$ cat config.mk
export PLATFORM = ihp-sg13g2
export DESIGN_NAME = fetch_sequencer_flat
export DESIGN_NICKNAME = d
export VERILOG_FILES = /design/src/rtl/fetch_sequencer_if.sv /design/src/rtl/fetch_sequencer.sv /design/src/flat_wrapper.sv
export SDC_FILE = /design/constraint.sdc
export NUM_CORES = 1
export LEC_CHECK = 0
export BUFFER_PORTS_ARGS = -buffer_cell sg13g2_buf_2
export CAP_MARGIN = 20
export CORE_AREA = 18 18 201 204
export DETAILED_ROUTE_END_ITERATION = 8
export DIE_AREA = 0 0 219 222
export GPL_TIMING_DRIVEN = 0
export PLACE_DENSITY = 0.47
export SYNTH_ARGS = -nofsm -noshare
export SYNTH_HDL_FRONTEND = slang
export SYNTH_SLANG_ARGS = --single-unit
$ cat constraint.sdc
create_clock -name clk -period 2.3 [get_ports clk]
set_input_delay 0.23 -clock clk [delete_from_list [all_inputs] [get_ports clk]]
set_output_delay 0.23 -clock clk [all_outputs]
set_load 0.005 [all_outputs]
$ cat src/rtl/fetch_sequencer_if.sv
// Issue-stage and ROM-side signals of the fetch sequencer, bundled for port hookup.
// The sequencer drives the master modport; the ROM/issue side uses the slave modport.
interface fetch_sequencer_if #(
  parameter int PC_W = 15
);
  logic            stall;
  logic [1:0]      issue_cnt;
  logic            br_valid;
  logic [PC_W-1:0] br_target;
  logic [15:0]     ir_0;
  logic [15:0]     ir_1;
  logic [PC_W-2:0] rom_addr;
  logic            pc_1;
  logic            sel_mem_1;
  logic [1:0]      sel_mem_0;
  logic [1:0]      inst_valid;
  logic [PC_W-1:0] pc_out;

  modport master (
    input  stall, issue_cnt, br_valid, br_target, ir_0, ir_1,
    output rom_addr, pc_1, sel_mem_1, sel_mem_0, inst_valid, pc_out
  );

  modport slave (
    output stall, issue_cnt, br_valid, br_target, ir_0, ir_1,
    input  rom_addr, pc_1, sel_mem_1, sel_mem_0, inst_valid, pc_out
  );
endinterface

$ cat src/rtl/fetch_sequencer.sv
// Dual-bank ROM fetch sequencer: up to two in-order instructions per cycle, branch redirect, halt.
// Zero-cycle fetch latency (combinational ROM); stall freezes the PC, branches insert one bubble.
module fetch_sequencer #(
  parameter int          PC_W        = 15,
  parameter logic [15:0] HALT_OPCODE = 16'h0000,
  parameter int          CNT_W       = 32
) (
  input  logic             clk,
  input  logic             rst_n,
  input  logic             start,
  fetch_sequencer_if.master bus,
  output logic             halted,
  output logic [CNT_W-1:0] retired,
  output logic [CNT_W-1:0] cycles
);

  typedef enum logic [1:0] {
    S_IDLE,
    S_FETCH,
    S_BUBBLE,
    S_HALT
  } state_t;

  state_t          state, state_nxt;
  logic [PC_W-1:0] pc, pc_nxt;
  logic [1:0]      n_vld;
  logic [1:0]      issue_clamp;
  logic [1:0]      acc;
  logic [CNT_W:0]  retired_sum;
  logic            cycle_tick;

  // Number of slots ahead of the first halt marker.
  always_comb begin
    n_vld = 2'd2;
    if (bus.ir_0 == HALT_OPCODE) begin
      n_vld = 2'd0;
    end else if (bus.ir_1 == HALT_OPCODE) begin
      n_vld = 2'd1;
    end
  end

  assign issue_clamp = (bus.issue_cnt == 2'd3) ? 2'd2 : bus.issue_cnt;

  always_comb begin
    state_nxt      = state;
    pc_nxt         = pc;
    acc            = 2'd0;
    bus.inst_valid = 2'b00;
    case (state)
      S_IDLE: begin
        if (start) begin
          pc_nxt    = '0;
          state_nxt = S_FETCH;
        end
      end
      S_FETCH: begin
        case (n_vld)
          2'd0:    bus.inst_valid = 2'b00;
          2'd1:    bus.inst_valid = 2'b01;
          default: bus.inst_valid = 2'b11;
        endcase
        if (bus.br_valid) begin
          pc_nxt    = bus.br_target;
          state_nxt = S_BUBBLE;
        end else if (n_vld == 2'd0) begin
          state_nxt = S_HALT;
        end else if (!bus.stall) begin
          acc    = (issue_clamp < n_vld) ? issue_clamp : n_vld;
          pc_nxt = pc + PC_W'(acc);
        end
      end
      S_BUBBLE: begin
        if (bus.br_valid) begin
          pc_nxt = bus.br_target;
        end else begin
          state_nxt = S_FETCH;
        end
      end
      default: begin
        state_nxt = S_HALT;
      end
    endcase
  end

  assign retired_sum = {1'b0, retired} + (CNT_W+1)'(acc);
  assign cycle_tick  = (state == S_FETCH) || (state == S_BUBBLE);

  always_ff @(posedge clk or negedge rst_n) begin
    if (!rst_n) begin
      state   <= S_IDLE;
      pc      <= '0;
      retired <= '0;
      cycles  <= '0;
    end else begin
      state   <= state_nxt;
      pc      <= pc_nxt;
      retired <= retired_sum[CNT_W] ? {CNT_W{1'b1}} : retired_sum[CNT_W-1:0];
      if (cycle_tick && (cycles != {CNT_W{1'b1}})) begin
        cycles <= cycles + 1'b1;
      end
    end
  end

  // Odd PC: slot 0 comes from bank1, slot 1 from bank0 (which reads row+1).
  assign bus.rom_addr  = pc[PC_W-1:1];
  assign bus.pc_1      = pc[0];
  assign bus.sel_mem_1 = ~pc[0];
  assign bus.sel_mem_0 = pc[0] ? 2'd2 : 2'd0;
  assign bus.pc_out    = pc;
  assign halted        = (state == S_HALT);

endmodule

$ cat src/flat_wrapper.sv
// flat-port wrapper written by rule: the top's interface ports become plain ports
module fetch_sequencer_flat 
#(
  parameter int          PC_W        = 15,
  parameter logic [15:0] HALT_OPCODE = 16'h0000,
  parameter int          CNT_W       = 32
)
  (clk, rst_n, start, halted, retired, cycles, bus_stall, bus_issue_cnt, bus_br_valid, bus_br_target, bus_ir_0, bus_ir_1, bus_rom_addr, bus_pc_1, bus_sel_mem_1, bus_sel_mem_0, bus_inst_valid, bus_pc_out);
  fetch_sequencer_if #(.PC_W(PC_W)) bus_i ();
  input  logic clk;
  input  logic rst_n;
  input  logic start;
  output logic halted;
  output logic [CNT_W-1:0] retired;
  output logic [CNT_W-1:0] cycles;
  input wire logic [$bits(bus_i.stall)-1:0] bus_stall;
  input wire logic [$bits(bus_i.issue_cnt)-1:0] bus_issue_cnt;
  input wire logic [$bits(bus_i.br_valid)-1:0] bus_br_valid;
  input wire logic [$bits(bus_i.br_target)-1:0] bus_br_target;
  input wire logic [$bits(bus_i.ir_0)-1:0] bus_ir_0;
  input wire logic [$bits(bus_i.ir_1)-1:0] bus_ir_1;
  output wire logic [$bits(bus_i.rom_addr)-1:0] bus_rom_addr;
  output wire logic [$bits(bus_i.pc_1)-1:0] bus_pc_1;
  output wire logic [$bits(bus_i.sel_mem_1)-1:0] bus_sel_mem_1;
  output wire logic [$bits(bus_i.sel_mem_0)-1:0] bus_sel_mem_0;
  output wire logic [$bits(bus_i.inst_valid)-1:0] bus_inst_valid;
  output wire logic [$bits(bus_i.pc_out)-1:0] bus_pc_out;
  assign bus_i.stall = bus_stall;
  assign bus_i.issue_cnt = bus_issue_cnt;
  assign bus_i.br_valid = bus_br_valid;
  assign bus_i.br_target = bus_br_target;
  assign bus_i.ir_0 = bus_ir_0;
  assign bus_i.ir_1 = bus_ir_1;
  assign bus_rom_addr = bus_i.rom_addr;
  assign bus_pc_1 = bus_i.pc_1;
  assign bus_sel_mem_1 = bus_i.sel_mem_1;
  assign bus_sel_mem_0 = bus_i.sel_mem_0;
  assign bus_inst_valid = bus_i.inst_valid;
  assign bus_pc_out = bus_i.pc_out;
  fetch_sequencer #(.PC_W(PC_W), .HALT_OPCODE(HALT_OPCODE), .CNT_W(CNT_W)) u_core (.clk(clk), .rst_n(rst_n), .start(start), .bus(bus_i), .halted(halted), .retired(retired), .cycles(cycles));
endmodule
Word level (Yosys, flattened, before mapping)
Cells that the tools add are included.

word-level totals
  bits of input ports = 54
  logic and storage cells = 53
  output and inout port bits = 100
  flip-flop bits (word level) = 81

cells by class
  reductions and logical operators = 9
  eq/ne operators = 12
  multiplexer cells = 23
  order comparisons = 1
  add/sub/neg operators = 3
  bitwise gates (word level) = 1

operators with widths
  cell                                                                     count
  15-bit two-way mux                                                       5
  15-bit case mux with 3 select lines                                      1
  32-bit by 2-bit adder with 33-bit output                                 1
  32-bit by 1-bit adder with 32-bit output, second input constant          1
  16-bit zero test                                                         2
  32-bit two-way mux                                                       1
  32-bit inequality test, second input constant                            1
  2-bit two-way mux                                                        14
  15-bit by 2-bit adder with 15-bit output                                 1
  2-bit equality test, second input constant                               3
  2-bit inequality test, second input constant                             3
  3-bit inequality test, second input constant                             2
  2-bit case mux with 3 select lines                                       1
  5-bit AND reduction                                                      1
  2-bit by 1-bit equality test with 1-bit output, second input constant    2
  2-bit zero test                                                          2
  2-bit case mux with 2 select lines                                       1
  3-bit by 2-bit inequality test with 1-bit output, second input constant  1
  3-bit AND reduction                                                      1
  3-bit nonzero test                                                       1
  2-bit < comparator                                                       1
  1-bit logical AND                                                        1
  1-bit logical OR                                                         1
  1-bit inverter                                                           1

Logic depth before layout (Yosys ltp)
Gate-level depths: netlist (run 1).

  depth after elaboration = 11
  depth in mapped cells = 11
  mapped depth without buffers = 6

Worst setup path before layout (run 1)
No wires, ideal clock.

  path kind = register to register
  start = register u_core.retired[14]
  end = register u_core.retired[12]
  cell stages (with the launch flop) = 11
  library setup time = 0.118 ns
  path slack = 0.796 ns
  clock period less this slack = 1.504 ns
  path buffers = 4
  data arrival time = 1.387 ns
  data required time = 2.182 ns
  cell sequence = dfrbpq_1 -> and4_1 -> buf_2 -> and4_1 -> buf_8 -> nand3_1 -> nor4_2 -> nand3_1 -> buf_4 -> buf_16 -> nand2_2

between the ends
  longest elaborated chain between the ends = 2

RTL lines
  element                                   RTL line               text
  start, declared                           fetch_sequencer.sv:13  output logic [CNT_W-1:0] retired,
  start signal, assigned                    fetch_sequencer.sv:97  retired <= retired_sum[CNT_W] ? {CNT_W{1'b1}} : retired_sum[CNT_W-1:0];
  32-bit by 2-bit adder with 33-bit output  fetch_sequencer.sv:85  assign retired_sum = {1'b0, retired} + (CNT_W+1)'(acc);
  32-bit two-way mux                        fetch_sequencer.sv:97

No other way between the ends.
A chain may end at the register's enable or synchronous reset.

Worst setup path after layout (run 1)
  start = register u_core.retired[14]
  end = register u_core.retired[16]

Same word-level chain as after synthesis.

==> results by group, run 1 <==
Outcome
  • Result of the run: complete, but fails checks
  • Failing checks: max-fanout violations

Clocking
  • CTS H-Tree Depth: 4
  • CTS tree: built
  • CTS root buf: buf_8
  • Num CTS Buffers: 17
  • Reg clk slew, reported paths: 0.03 ns
  • Hold buffers post-CTS: 0
  • Clock sinks: 81
  • Worst-Skew Late Latency: 0.30 ns
  • CTS max path bufs: 2

Timing
  • Fin Clk Skew: 0.00786 ns
  • Max Slew Vio Count: 0
  • Part of the cycle the worst path needs: 0.899
  • # setup viols final: 0
  • RSZ-0062 raised after global routing: false
  • Max-fanout violation count: 1
  • Max_slew headroom: 0.850
  • Final Hold Viols: 0
  • F_max: 484 MHz
  • Worst-margin pin slew: 0.376 ns
  • Crit path time final: 2.07 ns

Power
  • Final Power: 4680 uW
  • Psw: 1070 uW
  • Flop pwr share: 0.494
  • Switching share of power: 0.229
  • Clock network power share: 0.334
  • Internal Power: 3610 uW
  • PwrDens: 440 nW/um^2
  • Peak supply drop: 5540 uV
  • Logic pwr share: 0.172
  • Leakage: 1.46 uW

Floorplanning
  • Die area: 48,600 um^2
  • Io pins: 154
  • Chip width: 219 um
  • Core Box Area: 33,100 um^2
  • Initial Util: 0.248
  • Tap cells: 0
  • Die height: 222 um
  • Row Count: 48

Global routing
  • Number of global-route vias before repair: 4,262
  • Largest net degree at the start of global routing: 17
  • GRT Total Usage: 0.0574
  • Gr ovfl total: 0
  • Initial antenna violation count: 0
  • First-pass GRT wire length: 31,300 um

Drt
  • Metal3 routed WL: 9420 um
  • DRT Metal2 WL: 11,100 um
  • DRT Wirelength: 20,800 um
  • Avg WL per Cell: 29.2 um
  • Detail Route Antenna Nets: 0
  • DRC: 0
  • Initial DRC count: 154
  • Drt pass-1 iters: 4
  • Metal4 wire length: 253 um
  • Via count: 4,155
  • DR vias/cell: 5.84

Yosys
  • Sequential area share after synthesis: 0.483
  • YS warnings: 1
  • Mean Syn Cell Area: 16.5 um^2
  • Yosys cell types: 35
  • Mapped Cells: 497
  • Syn_nets: 551
  • Number of synthesized register bits: 81
  • Mapped Area: 8220 um^2

Final layout
  • Share of cells above drive strength 1: 0.285
  • P&R area growth vs syn: 29.6%
  • Final Util: 0.322
  • Commonest non-fill, non-tap cell in the layout: buf_2
  • Commonest non-fill, non-tap cells in the layout: 155 x buf_2, 81 x dfrbpq_1, 69 x buf_1, 39 x nand2_1, 36 x nand3_1
  • Diodes inserted: 0
  • Final Net Count: 753

Critical path
  • Critical path startpoint category: flop
  • Setup CP Type: reg -> reg
  • CP bufs+invs: 7
  • Largest delay share family, worst path: buffers and inverters
  • Slowest cell on crit path: dfrbpq_1
  • Critical path's largest stage delay: 0.24 ns
  • Req. time, crit path: 2.47 ns
  • Cell Chain, Critical Path: and4_1 -> buf_2 -> and4_1 -> buf_8 -> buf_1 -> nand3_1 -> nor4_2 -> nand3_1 -> buf_4 -> buf_2 -> buf_16 -> buf_1 -> nand2_2
  • Arrival @ worst endpoint: 2.24 ns
  • Max Fanout on Critical Path: 8
  • Critical Path Sink Type: flop

Run
  • Total of max-cap violations: 0

Hold path
  • Min-Delay Path Class: in -> reg

Place
  • RePlAce Congestion: 0.541
  • Hpwl dp: 16,800 um
  • Port Buffers: 151
[Yosys cell counts (all sizes together)]
cell type,instances,share of area
a21o,3,0.0046
a21oi,22,0.024
a221oi,3,0.0053
a22oi,13,0.017
and2,21,0.023
and3,14,0.022
and4,7,0.012
buf,47,0.056
dfrbpq,81,0.48
inv,13,0.0086
mux2,4,0.0088
nand2,59,0.061
nand2b,5,0.0062
nand3,36,0.040
nand3b,1,0.0015
nand4,12,0.016
nor2,27,0.024
nor2b,8,0.0088
nor3,7,0.0086
nor4,24,0.036
o21ai,34,0.038
or2,3,0.0033
or3,1,0.0015
or4,4,0.0071
tielo,1,0.00088
xnor2,33,0.058
xor2,14,0.025
[timing repair]
item	CTS	global route
setup buffers	0	1
pin swaps	0	1
endpoints found under the setup margin	16	16
resized for setup	1	0
[through the flow]
| stage | worst slack [ns] | instances | TNS (ns) | area (um^2) | hold WS [ns] |
|---|---|---|---|---|---|
| detailed placement | -0.0822 | 679 | -1.13 | 9810 | 0.283 |
| CTS | 0.0495 | 711 | 0 | 10600 | 0.107 |
| finish | 0.233 | 712 | 0 | 10700 | 0.121 |
| global placement | 0.391 | 648 | 0 | 9590 | 0.280 |
| global route | 0.0800 | 712 | 0 | 10700 | 0.124 |
| floorplan | 0.796 | 497 | 0 | 8220 | 0.277 |
[power groups by stage]
stage | Combinational [uW] | Sequential, uW | Clock (uW)
2_1_floorplan | 392 | 2290 | 0
3_3_place_gp | 777 | 2330 | 0
3_5_place_dp | 819 | 2330 | 0
4_1_cts | 823 | 2320 | 1610
5_1_grt | 903 | 2340 | 1670
6_report | 803 | 2310 | 1570
[cell families after synthesis]
logic type / after synthesis / synth area share
and+or+nand+nor: 229 / 0.271
DFF: 81 / 0.483
AOI/OAI and AO/OA: 75 / 0.0889
buffers and inverters: 60 / 0.0647
xor gates and xnor gates: 47 / 0.0830
muxes: 4 / 0.00883
other: 1 / 0.000883
[flip-flops by register name, indices dropped and copies added (netlist names)]
register,cells
u_core.cycles,32
u_core.retired,32
u_core.state,2
u_core.bus.pc_out,15
[final cells by class]
| class | count | area (um^2) |
|---|---|---|
| fill | 2202 | 22400 |
| sequential | 81 | 3970 |
| multi-input combinational | 355 | 3710 |
| timing repair buffer | 183 | 1600 |
| clock buffer | 17 | 749 |
| buffer | 47 | 461 |
| clock inverter | 15 | 81.6 |
| inverter | 13 | 70.8 |
| tie | 1 | 7.26 |
[worst paths after layout]
kind | from | end | slack (ns) | cells past startpoint
max in group asynchronous | rst_n | u_core.cycles[30] | 1.35 | 4
setup / recovery | u_core.retired[14] | u_core.retired[16] | 0.23 | 13
hold reg to reg | u_core.cycles[22] | u_core.cycles[22] | 0.29 | 1
hold / removal | bus_br_valid | u_core.state[1] | 0.12 | 3
min in group asynchronous | rst_n | u_core.retired[8] | 0.30 | 2
setup reg to reg | u_core.retired[14] | u_core.retired[16] | 0.23 | 13
[tightest hold or removal path, cell delays in order]
cell and delay (ns):
buf_1 0.06, nor2_1 0.06, a21oi_1 0.03
[layer usage]
| layer | part of all wire | global-route usage | vias to the layer above |
|---|---|---|---|
| Metal5 | 0.00067 | 0 | - |
| Metal4 | 0.012 | 0 | 2 |
| Metal1 | - | - | 2191 |
| Metal2 | 0.53 | 0.141 | 1912 |
| Metal3 | 0.45 | 0.0939 | 50 |
Power figures use the tool's default switching activity.
==> run 2, diff against run 1 <==
ABC_CLOCK_PERIOD_IN_PS = 1700   (was unset)
PLACE_DENSITY = 0.48   (was 0.47)
clock period = 1.7 ns   (was 2.3 ns; I/O delays follow)
==> run 2 against run 1 <==
  * The flow still finishes with violations (max-fanout violations)
  * Via count grew 6.5%
  * Critical path depth shrank 2
  * Routed wire length grew 3.9%
  * Maximum frequency grew 25%
  * Sequential share of layout area shrank 1.5 points
  * Hold slack lost 0.056 ns
  * Combinational power grew 41%
  * Sequential cell count is the same
  * Register-to-register slack lost 0.18 ns
  * Count of clock-buffer cells in the layout is the same
  * Critical endpoint is now u_core.retired[30]
  * Largest power group unchanged
==> results by group, run 2 (same netlist as run 1, synthesis figures left out) <==
Outcome
  • Result of the run: complete, but fails checks
  • Failing checks: max-fanout violations

Critical path
  • Critical Path Sink: u_core.retired[30]
  • Crit. Startpoint: u_core.retired[16]
  • Critical Path Sink Type: flop
  • Critical R2R Capture: u_core.retired[30]
  • Arrival @ worst endpoint: 1.83 ns (-0.41 ns)
  • Worst R2R Start: u_core.retired[16]
  • Flop-to-flop setup slack: 0.05 ns (-0.18 ns)
  • Critical path startpoint category: flop
  • Worst R2R Path Depth: 11 (-2)
  • Req. time, crit path: 1.88 ns (-0.59 ns)
  • Setup CP Type: reg -> reg
  • Max Fanout on Critical Path: 4 (-4)

Floorplanning
  • Io pins: 154 (unchanged)
  • Initial Util: 0.248 (unchanged)
  • Row Count: 48 (unchanged)
  • Die height: 222 um (unchanged)
  • Chip width: 219 um (unchanged)
  • Die area: 48,600 um^2 (unchanged)
  • Core Box Area: 33,100 um^2 (unchanged)
  • Tap cells: 0 (unchanged)

Place
  • Port Buffers: 151 (unchanged)
  • RePlAce Congestion: 0.513 (-5.2%)
  • Dpl cells: 680 (+0.15%)
  • Hpwl dp: 16,900 um (+0.65%)
  • Pre-CTS setup slack: -0.619 ns (-0.537 ns)

Timing
  • Fin Clk Skew: 0.00517 ns (-0.00268 ns)
  • Setup TNS: 0 ns (unchanged)
  • Part of the cycle the worst path needs: 0.970 (+0.0713)
  • Setup WS post-layout: 0.0511 ns (-0.182 ns)
  • Final Hold Viols: 0 (unchanged)
  • Max_slew headroom: 0.879 (+0.0284)
  • RSZ-0062 raised after global routing: true
  • # setup viols final: 0 (unchanged)
  • F_max: 606 MHz (+25%)
  • Max-fanout violation count: 1 (unchanged)
  • Worst-margin pin slew: 0.304 ns (-0.0713 ns)
  • Max Slew Vio Count: 0 (unchanged)
  • Crit path time final: 1.65 ns (-0.418 ns)

Clocking
  • Num CTS Buffers: 17 (unchanged)
  • Clock sinks: 81 (unchanged)
  • CTS max path bufs: 2 (unchanged)
  • Worst-Skew Late Latency: 0.30 ns (about the same)
  • CTS tree: built
  • CTS root buf: buf_8
  • Reg clk slew, reported paths: 0.03 ns (about the same)
  • CTS H-Tree Depth: 4 (unchanged)

Power
  • PwrDens: 573 nW/um^2 (+30%)
  • Leakage: 1.43 uW (-2.1%)
  • Peak supply drop: 7460 uV (+35%)

Global routing
  • Largest net degree at the start of global routing: 17 (unchanged)
  • Initial antenna violation count: 0 (unchanged)
  • Gr ovfl total: 0 (unchanged)
  • Number of global-route vias before repair: 4,507 (+5.7%)
  • First-pass GRT wire length: 32,600 um (+4.2%)
  • GRT Total Usage: 0.0594 (+0.00206)

Drt
  • Drt pass-1 iters: 4 (unchanged)
  • Avg WL per Cell: 28.8 um (-1.4%)
  • Metal3 routed WL: 9210 um (-2.3%)
  • DRT Wirelength: 21,600 um (+3.9%)
  • DRT Metal2 WL: 12,100 um (+9.2%)
  • Metal4 wire length: 267 um (+5.5%)
  • DRC: 0 (unchanged)
  • DR vias/cell: 5.90 (+1.1%)
  • Initial DRC count: 266 (+73%)
  • Via count: 4,424 (+6.5%)
  • Detail Route Antenna Nets: 0 (unchanged)

Final layout
  • Multi-input logic area: 3780 um^2 (+2.0%)
  • Diodes inserted: 0 (unchanged)
  • Commonest non-fill, non-tap cells in the layout: 159 x buf_2, 95 x buf_1, 76 x dfrbpq_1, 39 x nand2_1, 36 x nand3_1
  • Fillers: 2,213 (+0.50%)
  • Share of cells above drive strength 1: 0.304 (+0.0189)
  • Register area: 3980 um^2 (+0.23%)
  • Final Net Count: 791 (+5.0%)
  • Commonest non-fill, non-tap cell in the layout: buf_2
  • P&R area growth vs syn: 35.5%
  • Fin cells: 750 (+5.3%)

Hold path
  • Min-Delay Path Class: in -> reg

Run
  • Total of max-cap violations: 0 (unchanged)
==> run 2: worst max-delay path, stage by stage, from the launching register on <==
cell and delay, ns:
dfrbpq_2 0.19, and4_1 0.17, and4_1 0.18, buf_8 0.10, nand3_1 0.11, buf_1 0.12, nor4_2 0.16, buf_1 0.10
buf_1 0.06, buf_2 0.08, nand3_1 0.10, mux2_1 0.16
==> run 2: metal layers <==
layer,track usage,part of all wire,vias up
Metal1,-,-,2275
Metal2,0.153,0.56,2088
Metal3,0.0915,0.43,61
Metal4,0.000276,0.012,0
Metal5,0,0,-
==> run 2: worst min-delay path by stage <==
stage | start | end | cells past startpoint
after floorplan | rst_n | u_core.bus.pc_out[0] | 0
after global placement | u_core.cycles[8] | u_core.cycles[8] | 1
after detailed placement | u_core.cycles[21] | u_core.cycles[21] | 1
after CTS | bus_br_valid | u_core.state[1] | 3
after global routing | bus_br_valid | u_core.state[1] | 3
final | bus_br_valid | u_core.state[1] | 3
==> run 2: cell type report <==
type | instances | area share
Inverter | 13 | 0.00636
Tie cell | 1 | 0.000652
Sequential cell | 81 | 0.357
Clock buffer | 17 | 0.0673
Clock inverter | 15 | 0.00733
Buffer | 44 | 0.0383
Timing Repair Buffer | 224 | 0.183
Multi-Input combinational cell | 355 | 0.340
==> run 2: what timing repair did <==
item                                    CTS  global route
hold buffers                              0             0
setup buffers                            17            24
endpoints found under the setup margin   30            33
pin swaps                                 6            12
gates cloned                              0             0
resized for setup                        16            21
==> run 2: power by group <==
part	internal [uW]	switching, uW
sequential	2940	197
clock	1440	681
combinational	534	596
total	4910	1470
==> run 2: stage by stage <==
stage / area [um^2] / hold WS [ns] / util / power, uW
finish: 11100 / 0.0652 / 0.336 / 6380
detailed placement: 9820 / 0.287 / 0.297 / 4280
global placement: 9590 / 0.279 / 0.290 / 4210
global route: 11100 / 0.0639 / 0.336 / 6690
CTS: 10800 / 0.0561 / 0.327 / 6450
floorplan: 8220 / 0.267 / - / 3630
==> run 3, diff against run 2 <==
ABC_CLOCK_PERIOD_IN_PS = 1300   (was 1700)
CORE_AREA = 18 18 236 174   (was 18 18 201 204)
DIE_AREA = 0 0 254 192   (was 0 0 219 222)
clock period = 1.3 ns   (was 1.7 ns; I/O delays follow)
==> run 3 against run 2 <==
  * The run ends with max-fanout violations, negative setup slack unresolved
  * Critical path depth decreased by 1
  * Clock skew grew 0.0046 ns
  * Sequential power rose by 32%
  * Register-to-register slack worse by 0.27 ns
  * Die area rose by 0.31%
  * Cell area up 7.2%
  * Global-route usage barely moved
  * First-iteration DRC count shrank 11%
  * Via count up 2.6%
  * Non-clock buffer count rose by 60
==> results by group, run 3 (same netlist as run 1, synthesis figures left out) <==
Critical path
  • Critical R2R Capture: u_core.retired[12]
  • Worst R2R Start: u_core.retired[5]
  • Arrival @ worst endpoint: 1.69 ns (-0.14 ns)
  • Req. time, crit path: 1.48 ns (-0.40 ns)
  • Setup CP Type: reg -> reg
  • Flop-to-flop setup slack: -0.22 ns (-0.27 ns)
  • Critical path startpoint category: flop
  • Max Fanout on Critical Path: 8 (+4)
  • Worst R2R Path Depth: 10 (-1)
  • Critical Path Sink Type: flop

Power
  • Peak supply drop: 11,500 uV (+55%)
  • Internal Power: 6570 uW (+34%)
  • Psw: 2000 uW (+36%)
  • Logic pwr share: 0.198 (+0.021)
  • PwrDens: 719 nW/um^2 (+25%)
  • Leakage: 1.43 uW (+0.14%)
  • Switching share of power: 0.233 (+0.00213)
  • Flop pwr share: 0.480 (-0.011)
  • Clock network power share: 0.322 (-0.010)

Final layout
  • Fin area: 11,900 um^2 (+7.2%)
  • Share of cells above drive strength 1: 0.368 (+0.0639)
  • Commonest non-fill, non-tap cells in the layout: 169 x buf_2, 137 x buf_1, 57 x dfrbpq_1, 36 x nand3_1, 34 x o21ai_1
  • P&R area growth vs syn: 45.2%
  • Commonest non-fill, non-tap cell in the layout: buf_2
  • Diodes inserted: 0 (unchanged)
  • Final Net Count: 851 (+7.6%)

Global routing
  • Gr ovfl total: 0 (unchanged)
  • Largest net degree at the start of global routing: 17 (unchanged)
  • Number of global-route vias before repair: 4,655 (+3.3%)
  • GRT Total Usage: 0.0594 (about the same)
  • First-pass GRT wire length: 33,200 um (+1.8%)
  • Initial antenna violation count: 0 (unchanged)

Hold path
  • WHS Endpoint: u_core.state[1]
  • Hold Startpoint: bus_br_valid
  • Min-Delay Path Class: in -> reg
  • Worst hold stages: 3 (unchanged)

Timing
  • Fin Hold WS: 0.0231 ns (-0.0420 ns)
  • RSZ-0062 raised after global routing: true
  • Worst-margin pin slew: 0.259 ns (-0.0449 ns)
  • Setup WS post-layout: -0.215 ns (-0.266 ns)
  • # setup viols final: 51 (+51)
  • Max_slew headroom: 0.897 (+0.0179)
  • Crit path time final: 1.52 ns (-0.134 ns)
  • Max Slew Vio Count: 0 (unchanged)
  • Max-fanout violation count: 1 (unchanged)
  • F_max: 660 MHz (+8.8%)
  • Final Hold Viols: 0 (unchanged)
  • Fin Clk Skew: 0.00980 ns (+0.00462 ns)
  • Setup TNS: -6.17 ns (-6.17 ns)
  • Part of the cycle the worst path needs: 1.17 (+0.196)

Place
  • RePlAce Congestion: 0.523 (+2.0%)
  • Port Buffers: 151 (unchanged)
  • Placed cell area: 9830 um^2 (+0.15%)
  • Hpwl dp: 16,700 um (-1.1%)

Drt
  • DRT Wirelength: 22,500 um (+4.4%)
  • DR vias/cell: 5.60 (-5.0%)
  • Initial DRC count: 238 (-11%)
  • Via count: 4,538 (+2.6%)
  • Avg WL per Cell: 27.8 um (-3.4%)
  • DRC: 0 (unchanged)
  • Drt pass-1 iters: 4 (unchanged)
  • Detail Route Antenna Nets: 0 (unchanged)

Clocking
  • CTS H-Tree Depth: 4 (unchanged)
  • CTS max path bufs: 2 (unchanged)
  • Hold buffers post-CTS: 0 (unchanged)
  • Num CTS Buffers: 17 (unchanged)
  • Worst-Skew Late Latency: 0.30 ns (about the same)
  • Clock sinks: 81 (unchanged)
  • Reg clk slew, reported paths: 0.03 ns (about the same)
  • CTS root buf: buf_8
  • CTS tree: built

Floorplanning
  • Chip width: 254 um (+16%)
  • Io pins: 154 (unchanged)
  • Die area: 48,800 um^2 (+0.31%)
  • Die height: 192 um (-14%)
  • Row Count: 41 (-15%)
  • Core Box Area: 33,700 um^2 (+1.8%)
  • Tap cells: 0 (unchanged)
  • Initial Util: 0.244 (-0.00445)

Run
  • Total of max-cap violations: 0 (unchanged)

Outcome
  • Result of the run: complete, but fails checks
  • Failing checks: max-fanout violations, negative setup slack
==> run 3: worst max path at each step <==
stage                        from                  to  slack (ns)  depth (start not counted)
2_1_floorplan     u_core.state[1]  u_core.retired[12]       -0.14                         11
3_3_place_gp      u_core.state[1]   u_core.retired[8]       -0.38                          8
3_5_place_dp   u_core.retired[14]  u_core.retired[21]       -1.02                         13
4_1_cts        u_core.retired[14]   u_core.retired[6]       -0.25                         11
5_1_grt         u_core.retired[5]  u_core.retired[25]       -0.28                         10
6_report        u_core.retired[5]  u_core.retired[12]       -0.22                         10
==> run 3: metrics by stage <==
| stage | power (uW) | util | cells | worst slack (ns) |
|---|---|---|---|---|
| after floorplan | 4750 | - | 497 | -0.140 |
| after global placement | 5520 | 0.285 | 648 | -0.379 |
| after detailed placement | 5600 | 0.292 | 679 | -1.02 |
| after global routing | 8980 | 0.354 | 810 | -0.284 |
| after CTS | 8540 | 0.334 | 746 | -0.250 |
| final | 8570 | 0.354 | 810 | -0.215 |
==> run 3: power by group through the flow <==
stage	clock network, uW	logic (uW)	registers [uW]
floorplan	0	693	4060
global placement	0	1390	4130
detailed placement	0	1460	4140
CTS	2840	1600	4100
global route	2930	1880	4160
finish	2760	1700	4120
==> run 3: final cells by class <==
cell class                 instances  area [um^2]
fill                            2220        21800
sequential                        81         4010
multi-input combinational        355         3890
timing repair buffer             290         2690
clock buffer                      17          749
buffer                            38          423
clock inverter                    15         81.6
inverter                          13         70.8
tie                                1         7.26
==> run 3: metal layers <==
layer   part of all wire  global-route usage  vias up  wire (um)
Metal5           0.00067                   0        -         15
Metal4            0.0092                   0        2        207
Metal1                 -                   -     2399          -
Metal2              0.55               0.145     2083      12300
Metal3              0.44              0.0981       54       9960
==> run 3: critical path: stages (launching register included) <==
cell,delay (ns)
dfrbpq_2,0.20
and4_2,0.22
and3_2,0.17
nand2_1,0.11
nor4_2,0.18
nand3_1,0.14
buf_8,0.11
buf_16,0.08
buf_16,0.07
buf_16,0.07
nand2_2,0.03
==> run 3: timing repair <==
| item | 4_1_cts | 5_1_grt |
|---|---|---|
| setup endpoints to repair | 76 | 78 |
| pin swaps | 23 | 33 |
| resized for setup | 58 | 56 |
| setup buffers | 44 | 75 |
